`config.mk`:
```
export PLATFORM = ihp-sg13g2
export DESIGN_NAME = exec_step_controller
export DESIGN_NICKNAME = d
export VERILOG_FILES = /design/src/rtl/exec_step_controller.sv
export SDC_FILE = /design/constraint.sdc
export NUM_CORES = 1
export LEC_CHECK = 0
export BUFFER_PORTS_ARGS = -buffer_cell sg13g2_buf_2
export CAP_MARGIN = 20
export CORE_AREA = 18 18 136 104
export CTS_CLUSTER_SIZE = 5
export DETAILED_ROUTE_END_ITERATION = 8
export DIE_AREA = 0 0 154 122
export PLACE_DENSITY = 0.67
export SLEW_MARGIN = 20
export SYNTH_ARGS = -nofsm -noshare
export SYNTH_HDL_FRONTEND = slang
export SYNTH_SLANG_ARGS = --single-unit
```
`constraint.sdc`:
```
create_clock -name CLK100MHZ -period 2.7 [get_ports CLK100MHZ]
set_input_delay 0.27 -clock CLK100MHZ [delete_from_list [all_inputs] [get_ports CLK100MHZ]]
set_output_delay 0.27 -clock CLK100MHZ [all_outputs]
set_load 0.01 [all_outputs]
```
`src/rtl/exec_step_controller.sv`:
```
// Run/halt/single-step sequencer producing one-cycle CPU clock-enable pulses on CLK100MHZ.
// Optional breakpoint matching is compiled in with `define BREAKPOINT_EN.
`ifndef PC_SIZE
`define PC_SIZE 16
`endif

module exec_step_controller #(
  parameter int unsigned DIV_WIDTH       = 21,
  parameter int unsigned DEBOUNCE_CYCLES = 1000000,
  parameter int unsigned PC_W            = `PC_SIZE
) (
  input  logic            CLK100MHZ,
  input  logic            RESETN,
  input  logic            run_sw,
  input  logic            step_btn,
  input  logic [1:0]      step_in,
  input  logic [PC_W-1:0] pc_in,
  input  logic            cpu_halted,
  input  logic            bp_en,
  input  logic [PC_W-1:0] bp_pc,
  output logic            cpu_ce,
  output logic [2:0]      state_out
);

  localparam int unsigned DbW = (DEBOUNCE_CYCLES > 1) ? $clog2(DEBOUNCE_CYCLES) : 1;

  typedef enum logic [2:0] {
    StIdle   = 3'd0,
    StRun    = 3'd1,
    StStep   = 3'd2,
    StBreak  = 3'd3,
    StHalted = 3'd4
  } state_e;

  state_e         state_q, state_d;
  logic           cpu_ce_q, cpu_ce_d;
  logic           pulsed_once_q, pulsed_once_d;
  logic [DIV_WIDTH-1:0] div_q;
  logic           run_meta_q, run_sync_q;
  logic           btn_meta_q, btn_sync_q;
  logic [DbW-1:0] db_cnt_q;
  logic           db_level_q, db_prev_q;
  logic           tick, step_req, bp_hit, at_boundary;

  always_ff @(posedge CLK100MHZ or negedge RESETN) begin
    if (!RESETN) begin
      div_q      <= '0;
      run_meta_q <= 1'b0;
      run_sync_q <= 1'b0;
      btn_meta_q <= 1'b0;
      btn_sync_q <= 1'b0;
    end else begin
      div_q      <= div_q + {{(DIV_WIDTH-1){1'b0}}, 1'b1};
      run_meta_q <= run_sw;
      run_sync_q <= run_meta_q;
      btn_meta_q <= step_btn;
      btn_sync_q <= btn_meta_q;
    end
  end

  // Counter runs only while the synchronised level disagrees with the accepted one, so any
  // bounce back to the accepted level restarts it.
  always_ff @(posedge CLK100MHZ or negedge RESETN) begin
    if (!RESETN) begin
      db_cnt_q   <= '0;
      db_level_q <= 1'b0;
      db_prev_q  <= 1'b0;
    end else begin
      db_prev_q <= db_level_q;
      if (btn_sync_q != db_level_q) begin
        if (db_cnt_q == DbW'(DEBOUNCE_CYCLES - 1)) begin
          db_level_q <= btn_sync_q;
          db_cnt_q   <= '0;
        end else begin
          db_cnt_q <= db_cnt_q + DbW'(1);
        end
      end else begin
        db_cnt_q <= '0;
      end
    end
  end

  assign tick        = &div_q;
  assign at_boundary = (step_in == 2'd0);
  assign step_req    = db_level_q & ~db_prev_q & ((state_q == StIdle) || (state_q == StBreak));

`ifdef BREAKPOINT_EN
  assign bp_hit = bp_en & at_boundary & (pc_in == bp_pc);
`else
  logic unused_bp;
  assign unused_bp = ^{bp_en, bp_pc, pc_in};
  assign bp_hit    = 1'b0;
`endif

  always_comb begin
    state_d       = state_q;
    cpu_ce_d      = 1'b0;
    pulsed_once_d = pulsed_once_q;
    unique case (state_q)
      StIdle: begin
        if (run_sync_q) begin
          state_d = StRun;
        end else if (step_req) begin
          state_d       = StStep;
          pulsed_once_d = 1'b0;
        end
      end
      StRun: begin
        if (tick) begin
          if (cpu_halted) begin
            state_d = StHalted;
          end else if (!run_sync_q && at_boundary) begin
            state_d = StIdle;
          end else if (bp_hit) begin
            state_d = StBreak;
          end else begin
            cpu_ce_d = 1'b1;
          end
        end
      end
      StStep: begin
        if (tick) begin
          if (cpu_halted) begin
            state_d = StHalted;
          end else if (pulsed_once_q && at_boundary) begin
            state_d = StIdle;
          end else begin
            cpu_ce_d      = 1'b1;
            pulsed_once_d = 1'b1;
          end
        end
      end
      StBreak: begin
        if (step_req) begin
          state_d       = StStep;
          pulsed_once_d = 1'b0;
        end else if (!run_sync_q) begin
          state_d = StIdle;
        end
      end
      StHalted: state_d = StHalted;
      default:  state_d = StIdle;
    endcase
  end

  always_ff @(posedge CLK100MHZ or negedge RESETN) begin
    if (!RESETN) begin
      state_q       <= StIdle;
      cpu_ce_q      <= 1'b0;
      pulsed_once_q <= 1'b0;
    end else begin
      state_q       <= state_d;
      cpu_ce_q      <= cpu_ce_d;
      pulsed_once_q <= pulsed_once_d;
    end
  end

  assign cpu_ce    = cpu_ce_q;
  assign state_out = state_q;

endmodule

```
# After elaboration in Yosys (flattened, before gate mapping)
# Index checks and enable logic that the tools add are counted.
[op_classes]
add_sub_neg = 2
n_eq_ne = 15
muxes = 26
bitwise_logic = 3
reduce_logical = 11
[ops]
columns = ["cell", "count"]
rows = [
  ["two-way mux 20 bit", 2],
  ["two-way mux 3 bit", 10],
  ["adder 21 x 1 -> 21 bit (second input constant)", 1],
  ["AND reduction 21 bit", 1],
  ["adder 20 x 1 -> 20 bit (second input constant)", 1],
  ["equality test 20 bit (second input constant)", 1],
  ["one-hot mux 3 bit (5 select lines)", 1],
  ["inequality test 3 bit (second input constant)", 4],
  ["two-way mux 1 bit", 11],
  ["inequality test 2 bit (second input constant)", 5],
  ["equality test 3 x 2 -> 1 bit (second input constant)", 2],
  ["AND reduction 6 bit", 1],
  ["AND reduction 5 bit", 1],
  ["equality test 3 x 1 -> 1 bit (second input constant)", 1],
  ["equality test 3 bit (second input constant)", 1],
  ["logical NOT 3 bit", 1],
  ["one-hot mux 1 bit (3 select lines)", 1],
  ["nonzero test 3 bit", 1],
  ["bitwise AND 1 bit", 2],
  ["logical AND 1 bit", 2],
  ["logical NOT 2 bit", 1],
  ["one-hot mux 1 bit (2 select lines)", 1],
  ["AND reduction 2 bit", 1],
  ["logical NOT 1 bit", 1],
  ["3 further kinds", 3],
]
[word_totals]
ff_bits = 52
in_bits = 40
output_inout_bits = 4
word_cells = 68

# Longest topological paths before layout
# Gate-level depths: netlist (run 1).
[logic_depth]
word_depth = 6
mapped_depth = 6
depth_no_buf = 5

# Worst setup path before layout (run 1)
# No wires, ideal clock.
[synth_timing]
kind = "register -> register"
startpoint = "register div_q[0]"
endpoint = "register state_q[0] (netlist: state_out[0])"
setup_ps = 129
arrival_ps = 1070
required_ps = 2571
path_slack_ps = 1501
stages_incl_launch_ff = 6
path_buffers = 0
period_less_slack_ps = 1199
cell_sequence = "dfrbpq_1 -> nand4_1 -> nor2_2 -> nand4_1 -> a221oi_1 -> a21oi_1"
[synth_between]
elab_chain_len = 3
elab_cells_between_ends = 4
classes_between = "eq/ne: 2; reduce/logical: 2"
[synth_rtl]
columns = ["item", "line_no", "rtl"]
rows = [
  ["from (decl)", "38", "logic [DIV_WIDTH-1:0] div_q;"],
  ["from (signal assigned)", "53", "div_q <= div_q + {{(DIV_WIDTH-1){1'b0}}, 1'b1};"],
  ["AND reduction 21 bit (*)", "83", "assign tick = &div_q;"],
  ["inequality test 2 bit (no line)", "--", ""],
  ["AND reduction 6 bit (no line) (*)", "--", ""],
  ["to (signal assigned)", "148", "state_q <= StIdle;"],
  ["to (signal assigned)", "152", "state_q <= state_d;"],
  ["to (decl)", "35", "state_e state_q, state_d;"],
]
# Mark *: on every way between the ends. The rest lies on a longest branch, timed or not.
# A chain may end at the register's enable or synchronous reset.

# Final worst setup path (run 1)
# Ends and elaborated chain as after synthesis.

==> impl_metrics.env, run 1 <==
export IMPL_status="complete, no violations"
export IMPL_ios=44
export IMPL_rows=22
export IMPL_grt_pass1_wl_um=9360
export IMPL_cts_tree="done"
export IMPL_clock_latency_ps=230
export IMPL_mostFrequentLayoutCell="dfrbpq_1"
export IMPL_power_density_nw_per_um2=294
export IMPL_end_kind="flip-flop"
export IMPL_setup_viol=0
export IMPL_numCtsBuffers=9
export IMPL_cts_buffer_depth=2
export IMPL_worst_pin_slew_ps=340
export IMPL_mostFrequentLayoutCells="52 x dfrbpq_1, 28 x nor2_1, 24 x xnor2_1"
export IMPL_cts_sinks=52
export IMPL_critPathArrivalTime_ps=1590
export IMPL_yosysSeqAreaShare=0.597
export IMPL_initial_core_util=0.437
export IMPL_postCtsSetupBuffers=0
export IMPL_gr_total_overflow=0
export IMPL_mappedNetlistArea_sq_um=4270
export IMPL_hold_buffers=0
export IMPL_n_antenna_cell=0
export IMPL_grtUsageTotal=0.0442
export IMPL_grt_max_degree=9
export IMPL_tap_cells=0
export IMPL_h_tree_depth=3
export IMPL_p_total_mw=1.34
export IMPL_maxCapViolCount=0
export IMPL_yosysUniqueCellTypes=26
export IMPL_vias=1533
export IMPL_drt_total_wl_um=5470
export IMPL_syn_to_final_growth_pct=7.05
export IMPL_timing_rr_start="div_q[0]"
export IMPL_avgSynthCellArea_sq_um=19.1
export IMPL_cp_data_required_time_ps=2810
export IMPL_grt_use_metal4=0
export IMPL_synth_cells=223
export IMPL_report_final_slew_viol_count=0
export IMPL_die_h_um=122
export IMPL_root_buffer="buf_4"
export IMPL_syn_nets=263
export IMPL_first_iter_violations=64
export IMPL_grtUsagemetal2=0.0987
export IMPL_final_nets=292
export IMPL_min_from="step_btn"
export IMPL_grt_busiest_layer="Metal2"
export IMPL_cp_max_fo=6
export IMPL_cts_repair_resized=0
export IMPL_total_leakage_power_nw=345
export IMPL_slew_headroom=0.864
export IMPL_portBuffers=10
export IMPL_core_sq_um=9780
export IMPL_fin_crit_ps=1490
export IMPL_first_pass_iters=4
export IMPL_die_area_sq_um=18800
export IMPL_antenna_found_initial=0
export IMPL_viasPerCell=6.04
export IMPL_fillerInstances=571
export IMPL_die_width_um=154
export IMPL_finalSetupTns_ps=0
export IMPL_drv_fanout=0
export IMPL_route_detailed_drc=0
export IMPL_clock_fmax_ghz=0.673
export IMPL_worstHoldPathType="in2reg"
export IMPL_ir_drop_uv=2960
export IMPL_grt_pass1_vias=1666
export IMPL_fin_util=0.467
export IMPL_routedWlPerCell_um=21.5
export IMPL_critPathLaunch="div_q[0]"
export IMPL_gp_congestion=0.448
export IMPL_ys_warn_count=1
export IMPL_use_metal3=0.0803
export IMPL_path_clk_slew_ps=50
export IMPL_cp_start_kind="flip-flop"
export IMPL_rsz0062_at_grt="no"
export IMPL_final_layout_size_suffix_gt1_frac=0.0827
export IMPL_critPathKind="reg2reg"
export IMPL_antenna_left=0
export IMPL_final_setup_skew_ps=4.59
export IMPL_final_hold_viol_count=0
export IMPL_hpwl_um=4090
export IMPL_min_period_over_period=0.550
export IMPL_ys_ff_latch=52
[cell families (layout without fill, tap and decap cells)]
family,after synthesis,count (layout),synth area share
buf+inv,14,45,0.0195
compound gates,16,16,0.0374
xor+xnor,40,40,0.136
mux,1,1,0.00425
simple gates,100,100,0.206
flops,52,52,0.597
[through the flow]
stage	hold slack (ps)	area [sq um]	cells	setup slack (ps)
after detailed placement	186	4420	241	1180
after CTS	110	4570	254	1170
after global placement	185	4420	241	1220
after floorplan	184	4270	223	1500
after global routing	93.4	4570	254	996
final	124	4570	254	1210
[critical path, stage by stage, from the launching register on]
cell and delay (ps):
dfrbpq_1 240, nand4_1 280, nor2_2 200, nand4_1 340, a221oi_1 220, a21oi_1 90
[flip-flops by register name, indices dropped and copies added (netlist names)]
name and cells:
div_q 21, db_cnt_q 20, state_out 3, btn_meta_q 1, btn_sync_q 1, cpu_ce 1
db_level_q 1, db_prev_q 1, pulsed_once_q 1, run_meta_q 1, run_sync_q 1
[final timing paths]
kind / cells past startpoint / slack [ps] / end
worst max register to register: 5 / 1210 / state_out[0]
worst min-delay path: 1 / 120 / btn_meta_q
worst min register to register: 0 / 200 / btn_sync_q
min in group asynchronous: 1 / 220 / db_cnt_q[18]
max in group asynchronous: 3 / 1960 / db_prev_q
worst max-delay path: 5 / 1210 / state_out[0]
[Yosys cell counts (all sizes together)]
cell type,number,area share
nor2b,4,0.0085
nor3,8,0.019
and2,2,0.0042
nor2,29,0.050
o21ai,5,0.011
xnor2,24,0.082
nand2b,4,0.0085
a21o,2,0.0059
or2,2,0.0042
nand2,18,0.031
inv,10,0.013
a221oi,1,0.0034
nor4,3,0.0076
nand3,14,0.030
a22oi,1,0.0025
nand4,12,0.031
xor2,16,0.054
mux2,1,0.0042
a21oi,7,0.015
and4,2,0.0068
dfrbpq,52,0.60
or3,1,0.0030
buf,4,0.0068
or4,1,0.0034
[area by class of cell]
class / instances / area [sq um] / share of cell area
timing repair buffer: 22 / 178 / 0.0389
inverter: 10 / 54.4 / 0.0119
clock inverter: 4 / 21.8 / 0.00476
multi-input combinational: 157 / 1640 / 0.358
sequential: 52 / 2550 / 0.557
clock buffer: 9 / 131 / 0.0286
[per-layer routing]
layer   wire [um]  part of all wire
Metal2       2660              0.49
Metal3       2750              0.50
Metal4         48            0.0088
Metal5          0                 0
[where the power goes]
part           switching [mW]  internal, mW
Sequential            0.00398          1.03
Combinational          0.0159       0.00806
Clock                   0.156         0.127
No activity file was read; power rests on OpenSTA's default activity.
==> inputs of run 2 (changes only) <==
--- a/config.mk
+++ b/config.mk
@@ -11,7 +11,7 @@
 export CTS_CLUSTER_SIZE = 5
 export DETAILED_ROUTE_END_ITERATION = 8
 export DIE_AREA = 0 0 154 122
-export PLACE_DENSITY = 0.67
+export PLACE_DENSITY = 0.69
 export SLEW_MARGIN = 20
 export SYNTH_ARGS = -nofsm -noshare
 export SYNTH_HDL_FRONTEND = slang
==> constraint.sdc (replaced) <==
create_clock -name CLK100MHZ -period 1.3 [get_ports CLK100MHZ]
set_input_delay 0.13 -clock CLK100MHZ [delete_from_list [all_inputs] [get_ports CLK100MHZ]]
set_output_delay 0.13 -clock CLK100MHZ [all_outputs]
set_load 0.01 [all_outputs]
==> impl_metrics.env, run 2 (synthesis gave the netlist of run 1 again) <==
export IMPL_grtUsageTotal=0.0443
export IMPL_grt_pass1_wl_um=9240
export IMPL_viasPerCell=6.10
export IMPL_route_detailed_drc=0
export IMPL_largest_reg_flops=21
export IMPL_metal2_length_um=2520
export IMPL_vias=1628
export IMPL_final_hold_viol_count=0
export IMPL_wl_metal3_um=2780
export IMPL_critPathArrivalTime_ps=1310
export IMPL_n_antenna_cell=0
export IMPL_first_iter_violations=62
export IMPL_fin_crit_ps=1180
export IMPL_power_density_nw_per_um2=598
export IMPL_rsz0062_at_grt="no"
export IMPL_final_nets=305
export IMPL_portBuffers=10
export IMPL_finalSetupTns_ps=0
export IMPL_first_pass_iters=5
export IMPL_slew_headroom=0.882
export IMPL_p_int_mw=2.43
export IMPL_path_buf_inv=0
export IMPL_drv_fanout=0
export IMPL_grt_max_degree=9
export IMPL_dr_wl_metal4_um=151
export IMPL_critPathMaxStageDelay_ps=280
export IMPL_h_tree_depth=3
export IMPL_status="complete, no violations"
export IMPL_postCtsSetupBuffers=0
export IMPL_netSwitchingPower_mw=0.382
export IMPL_rows=22
export IMPL_end_kind="flip-flop"
export IMPL_clock_latency_ps=240
export IMPL_p_seq_frac=0.764
export IMPL_p_total_mw=2.81
export IMPL_root_buffer="buf_4"
export IMPL_fin_util=0.481
export IMPL_worst_pin_slew_ps=297
export IMPL_routedWlPerCell_um=20.5
export IMPL_core_sq_um=9780
export IMPL_cts_tree="done"
export IMPL_die_h_um=122
export IMPL_clock_fmax_ghz=0.844
export IMPL_holdWs_ps=121
export IMPL_final_setup_skew_ps=8.19
export IMPL_combPwrFrac=0.021
export IMPL_total_leakage_power_nw=340
export IMPL_cp_data_required_time_ps=1420
export IMPL_instances_no_fill=267
export IMPL_cp_max_fo=4
export IMPL_die_width_um=154
export IMPL_cp_top_family="simple AND/OR/NAND/NOR gates"
export IMPL_grt_pass1_vias=1687
export IMPL_report_final_slew_viol_count=0
export IMPL_min_period_over_period=0.911
export IMPL_cts_sinks=52
export IMPL_worstHoldPathType="in2reg"
export IMPL_numCtsBuffers=9
export IMPL_crit_slowest_cell="nor4_1"
export IMPL_gr_total_overflow=0
export IMPL_antenna_found_initial=0
export IMPL_hpwl_um=4010
export IMPL_crit_path_cell_trace="nand2_1 > nor4_1 > and4_1 > nand3_1 > xnor2_1"
export IMPL_gp_congestion=0.447
export IMPL_maxCapViolCount=0
export IMPL_path_clk_slew_ps=50
export IMPL_die_area_sq_um=18800
export IMPL_setup_viol=0
export IMPL_ir_drop_uv=4640
export IMPL_initial_core_util=0.437
export IMPL_p_sw_frac=0.136
export IMPL_cp_start_kind="flip-flop"
export IMPL_mostFrequentLayoutCell="dfrbpq_1"
export IMPL_p_clk_frac=0.215
export IMPL_dp_cells=252
export IMPL_tap_cells=0
export IMPL_ios=44
export IMPL_critPathKind="reg2reg"
export IMPL_mostFrequentLayoutCells="52 x dfrbpq_1, 28 x nor2_1, 24 x xnor2_1"
export IMPL_final_layout_size_suffix_gt1_frac=0.0899
export IMPL_antenna_left=0
export IMPL_drt_total_wl_um=5470
export IMPL_top_register="div_q"
export IMPL_cts_buffer_depth=2
export IMPL_syn_to_final_growth_pct=10.2
run 2: tightest hold or removal path, stage by stage:
cell and delay [ps]:
buf_2 60, nand2_1 30, nor3_1 30, a21o_1 70
run 2: repair_timing:
action / 4_1_cts / 5_1_grt
hold buffers: 2 / 0
hold endpoints to repair: 2 / 0
setup endpoints to repair: 0 / 1
gates resized for setup: 0 / 1
run 2: power groups by stage:
stage / logic, mW / registers (mW) / clock network, mW
5_1_grt: 0.0655 / 2.15 / 0.683
2_1_floorplan: 0.0167 / 2.18 / 0
4_1_cts: 0.0599 / 2.15 / 0.625
3_5_place_dp: 0.0562 / 2.18 / 0
3_3_place_gp: 0.0553 / 2.18 / 0
6_report: 0.0584 / 2.15 / 0.605
run 2: per-layer routing:
layer,part of all wire,global-route usage,vias to the layer above
Metal1,-,-,877
Metal2,0.46,0.0984,718
Metal3,0.51,0.0811,30
Metal4,0.028,0,3
Metal5,0.0037,0,-
run 2: path summary, 6_finish.rpt:
path,slack [ps],to,from,depth (start not counted)
min in group asynchronous,150,db_cnt_q[2],RESETN,1
hold / removal,120,state_out[2],cpu_halted,4
setup reg to reg,120,div_q[20],div_q[11],5
max in group asynchronous,770,div_q[19],RESETN,3
setup / recovery,120,div_q[20],div_q[11],5
hold reg to reg,190,btn_sync_q,btn_meta_q,0
run 2: layout make-up:
cell class,instances,area [sq um]
Fill cell,555,5080
Clock inverter,4,21.8
Inverter,10,54.4
Clock buffer,9,131
Multi-Input combinational cell,157,1640
Timing Repair Buffer,35,310
Sequential cell,52,2550
run 2: metrics by stage:
stage / cell area [sq um] / setup slack [ps]
floorplan: 4270 / 101
CTS: 4700 / 101
global placement: 4520 / 131
global route: 4700 / 4.11
detailed placement: 4520 / 121
finish: 4700 / 115
==> inputs of run 3 (changes only) <==
--- a/config.mk
+++ b/config.mk
@@ -7,11 +7,10 @@
 export LEC_CHECK = 0
 export BUFFER_PORTS_ARGS = -buffer_cell sg13g2_buf_2
 export CAP_MARGIN = 20
-export CORE_AREA = 18 18 136 104
+export CORE_AREA = 18 18 162 122
 export CTS_CLUSTER_SIZE = 5
 export DETAILED_ROUTE_END_ITERATION = 8
-export DIE_AREA = 0 0 154 122
-export PLACE_DENSITY = 0.69
+export DIE_AREA = 0 0 180 140
 export SLEW_MARGIN = 20
 export SYNTH_ARGS = -nofsm -noshare
 export SYNTH_HDL_FRONTEND = slang
==> impl_metrics.env, run 3 (synthesis gave the netlist of run 1 again) <==
export IMPL_fin_area_sq_um=4750
export IMPL_slew_headroom=0.905
export IMPL_use_metal3=0.0600
export IMPL_mostFrequentLayoutCell="dfrbpq_1"
export IMPL_cp_start_kind="flip-flop"
export IMPL_clock_fmax_ghz=0.862
export IMPL_viasPerCell=5.92
export IMPL_syn_to_final_growth_pct=11.3
export IMPL_r2r_end="db_cnt_q[18]"
export IMPL_tap_cells=0
export IMPL_timing_rr_start="db_cnt_q[2]"
export IMPL_die_h_um=140
export IMPL_p_total_mw=3.12
export IMPL_grtUsageTotal=0.0334
export IMPL_initial_core_util=0.291
export IMPL_n_antenna_cell=0
export IMPL_grt_pass1_vias=1669
export IMPL_worst_pin_slew_ps=238
export IMPL_portBuffers=10
export IMPL_place_area_sq_um=4500
export IMPL_drv_fanout=0
export IMPL_die_width_um=180
export IMPL_cts_sinks=52
export IMPL_grt_use_metal4=0
export IMPL_h_tree_depth=3
export IMPL_critPathLaunch="db_cnt_q[2]"
export IMPL_final_hold_viol_count=0
export IMPL_top_register="div_q"
export IMPL_min_period_over_period=0.893
export IMPL_die_area_sq_um=25200
export IMPL_r2r_cells=5
export IMPL_grt_pass1_wl_um=9620
export IMPL_r2r_slack_ps=140
export IMPL_cp_data_required_time_ps=1350
export IMPL_cts_buffer_depth=2
export IMPL_cp_endpoint="db_cnt_q[18]"
export IMPL_gr_total_overflow=0
export IMPL_power_density_nw_per_um2=655
export IMPL_final_layout_size_suffix_gt1_frac=0.102
export IMPL_route_detailed_drc=0
export IMPL_clock_latency_ps=180
export IMPL_numCtsBuffers=9
export IMPL_drt_total_wl_um=5560
export IMPL_first_iter_violations=51
export IMPL_antenna_found_initial=0
export IMPL_final_setup_skew_ps=2.59
export IMPL_vias=1574
export IMPL_root_buffer="buf_8"
export IMPL_hpwl_um=4160
export IMPL_setup_viol=0
export IMPL_critPathArrivalTime_ps=1210
export IMPL_ir_drop_uv=8010
export IMPL_rows=27
export IMPL_final_nets=304
export IMPL_status="complete, no violations"
export IMPL_maxCapViolCount=0
export IMPL_report_final_slew_viol_count=0
export IMPL_gp_congestion=0.449
export IMPL_largest_reg_flops=21
export IMPL_cp_max_fo=7
export IMPL_critPathKind="reg2reg"
export IMPL_path_clk_slew_ps=30
export IMPL_first_pass_iters=4
export IMPL_fin_crit_ps=1160
export IMPL_finalSetupTns_ps=0
export IMPL_routedWlPerCell_um=20.9
export IMPL_grt_busiest_layer="Metal2"
export IMPL_end_kind="flip-flop"
export IMPL_grt_max_degree=9
export IMPL_rsz0062_at_grt="no"
export IMPL_mostFrequentLayoutCells="52 x dfrbpq_1, 27 x nor2_1, 24 x xnor2_1"
export IMPL_grtUsagemetal2=0.0753
export IMPL_ios=44
export IMPL_cts_tree="done"
export IMPL_antenna_left=0
export IMPL_total_leakage_power_nw=638
export IMPL_worstHoldPathType="in2reg"
export IMPL_core_sq_um=14600
==> run 3: what timing repair did <==
item | CTS | global route
setup buffers | 0 | 1
endpoints found under the hold margin | 0 | 0
hold buffers | 0 | 0
setup endpoints to repair | 0 | 7
gates resized for setup | 0 | 3
==> run 3: how the worst min path moves through the flow <==
stage / from / end / depth (start not counted)
3_3_place_gp: run_meta_q / run_sync_q / 0
4_1_cts: run_sw / run_meta_q / 1
3_5_place_dp: run_meta_q / run_sync_q / 0
5_1_grt: run_sw / run_meta_q / 1
2_1_floorplan: step_btn / btn_meta_q / 0
6_report: run_sw / run_meta_q / 1
==> run 3: critical path, cell delays in order (launching register included) <==
cell	delay (ps)
dfrbpq_1	220
and4_1	190
nand3_1	150
nor4_1	210
or2_1	200
nor2_1	70
==> run 3: per-layer routing <==
layer / wire [um] / vias to the layer above
Metal1: - / 878
Metal2: 2760 / 688
Metal3: 2750 / 8
Metal4: 42 / 0
Metal5: 0 / -
==> run 3: per-stage QoR <==
stage / worst slack [ps] / utilization / hold WS (ps) / cells
floorplan: 101 / - / 162 / 223
global placement: 69.2 / 0.307 / 184 / 252
detailed placement: 54.1 / 0.307 / 186 / 252
CTS: 58.2 / 0.323 / 27.8 / 265
global route: 34.0 / 0.325 / 15.1 / 266
finish: 139 / 0.325 / 40.0 / 266
==> run 3: power by group <==
| part | internal (mW) | switching [mW] |
|---|---|---|
| Sequential | 2.15 | 0.00730 |
| Clock | 0.518 | 0.381 |
| Combinational | 0.0193 | 0.0349 |
==> run 3: cell type report <==
class	instances	area [sq um]
clock buffers	9	212
repair buffers	34	272
inverters	10	54.4
fillers	951	9890
multi-input cells	157	1650
clock inverters	4	21.8
flip-flops and latches	52	2550
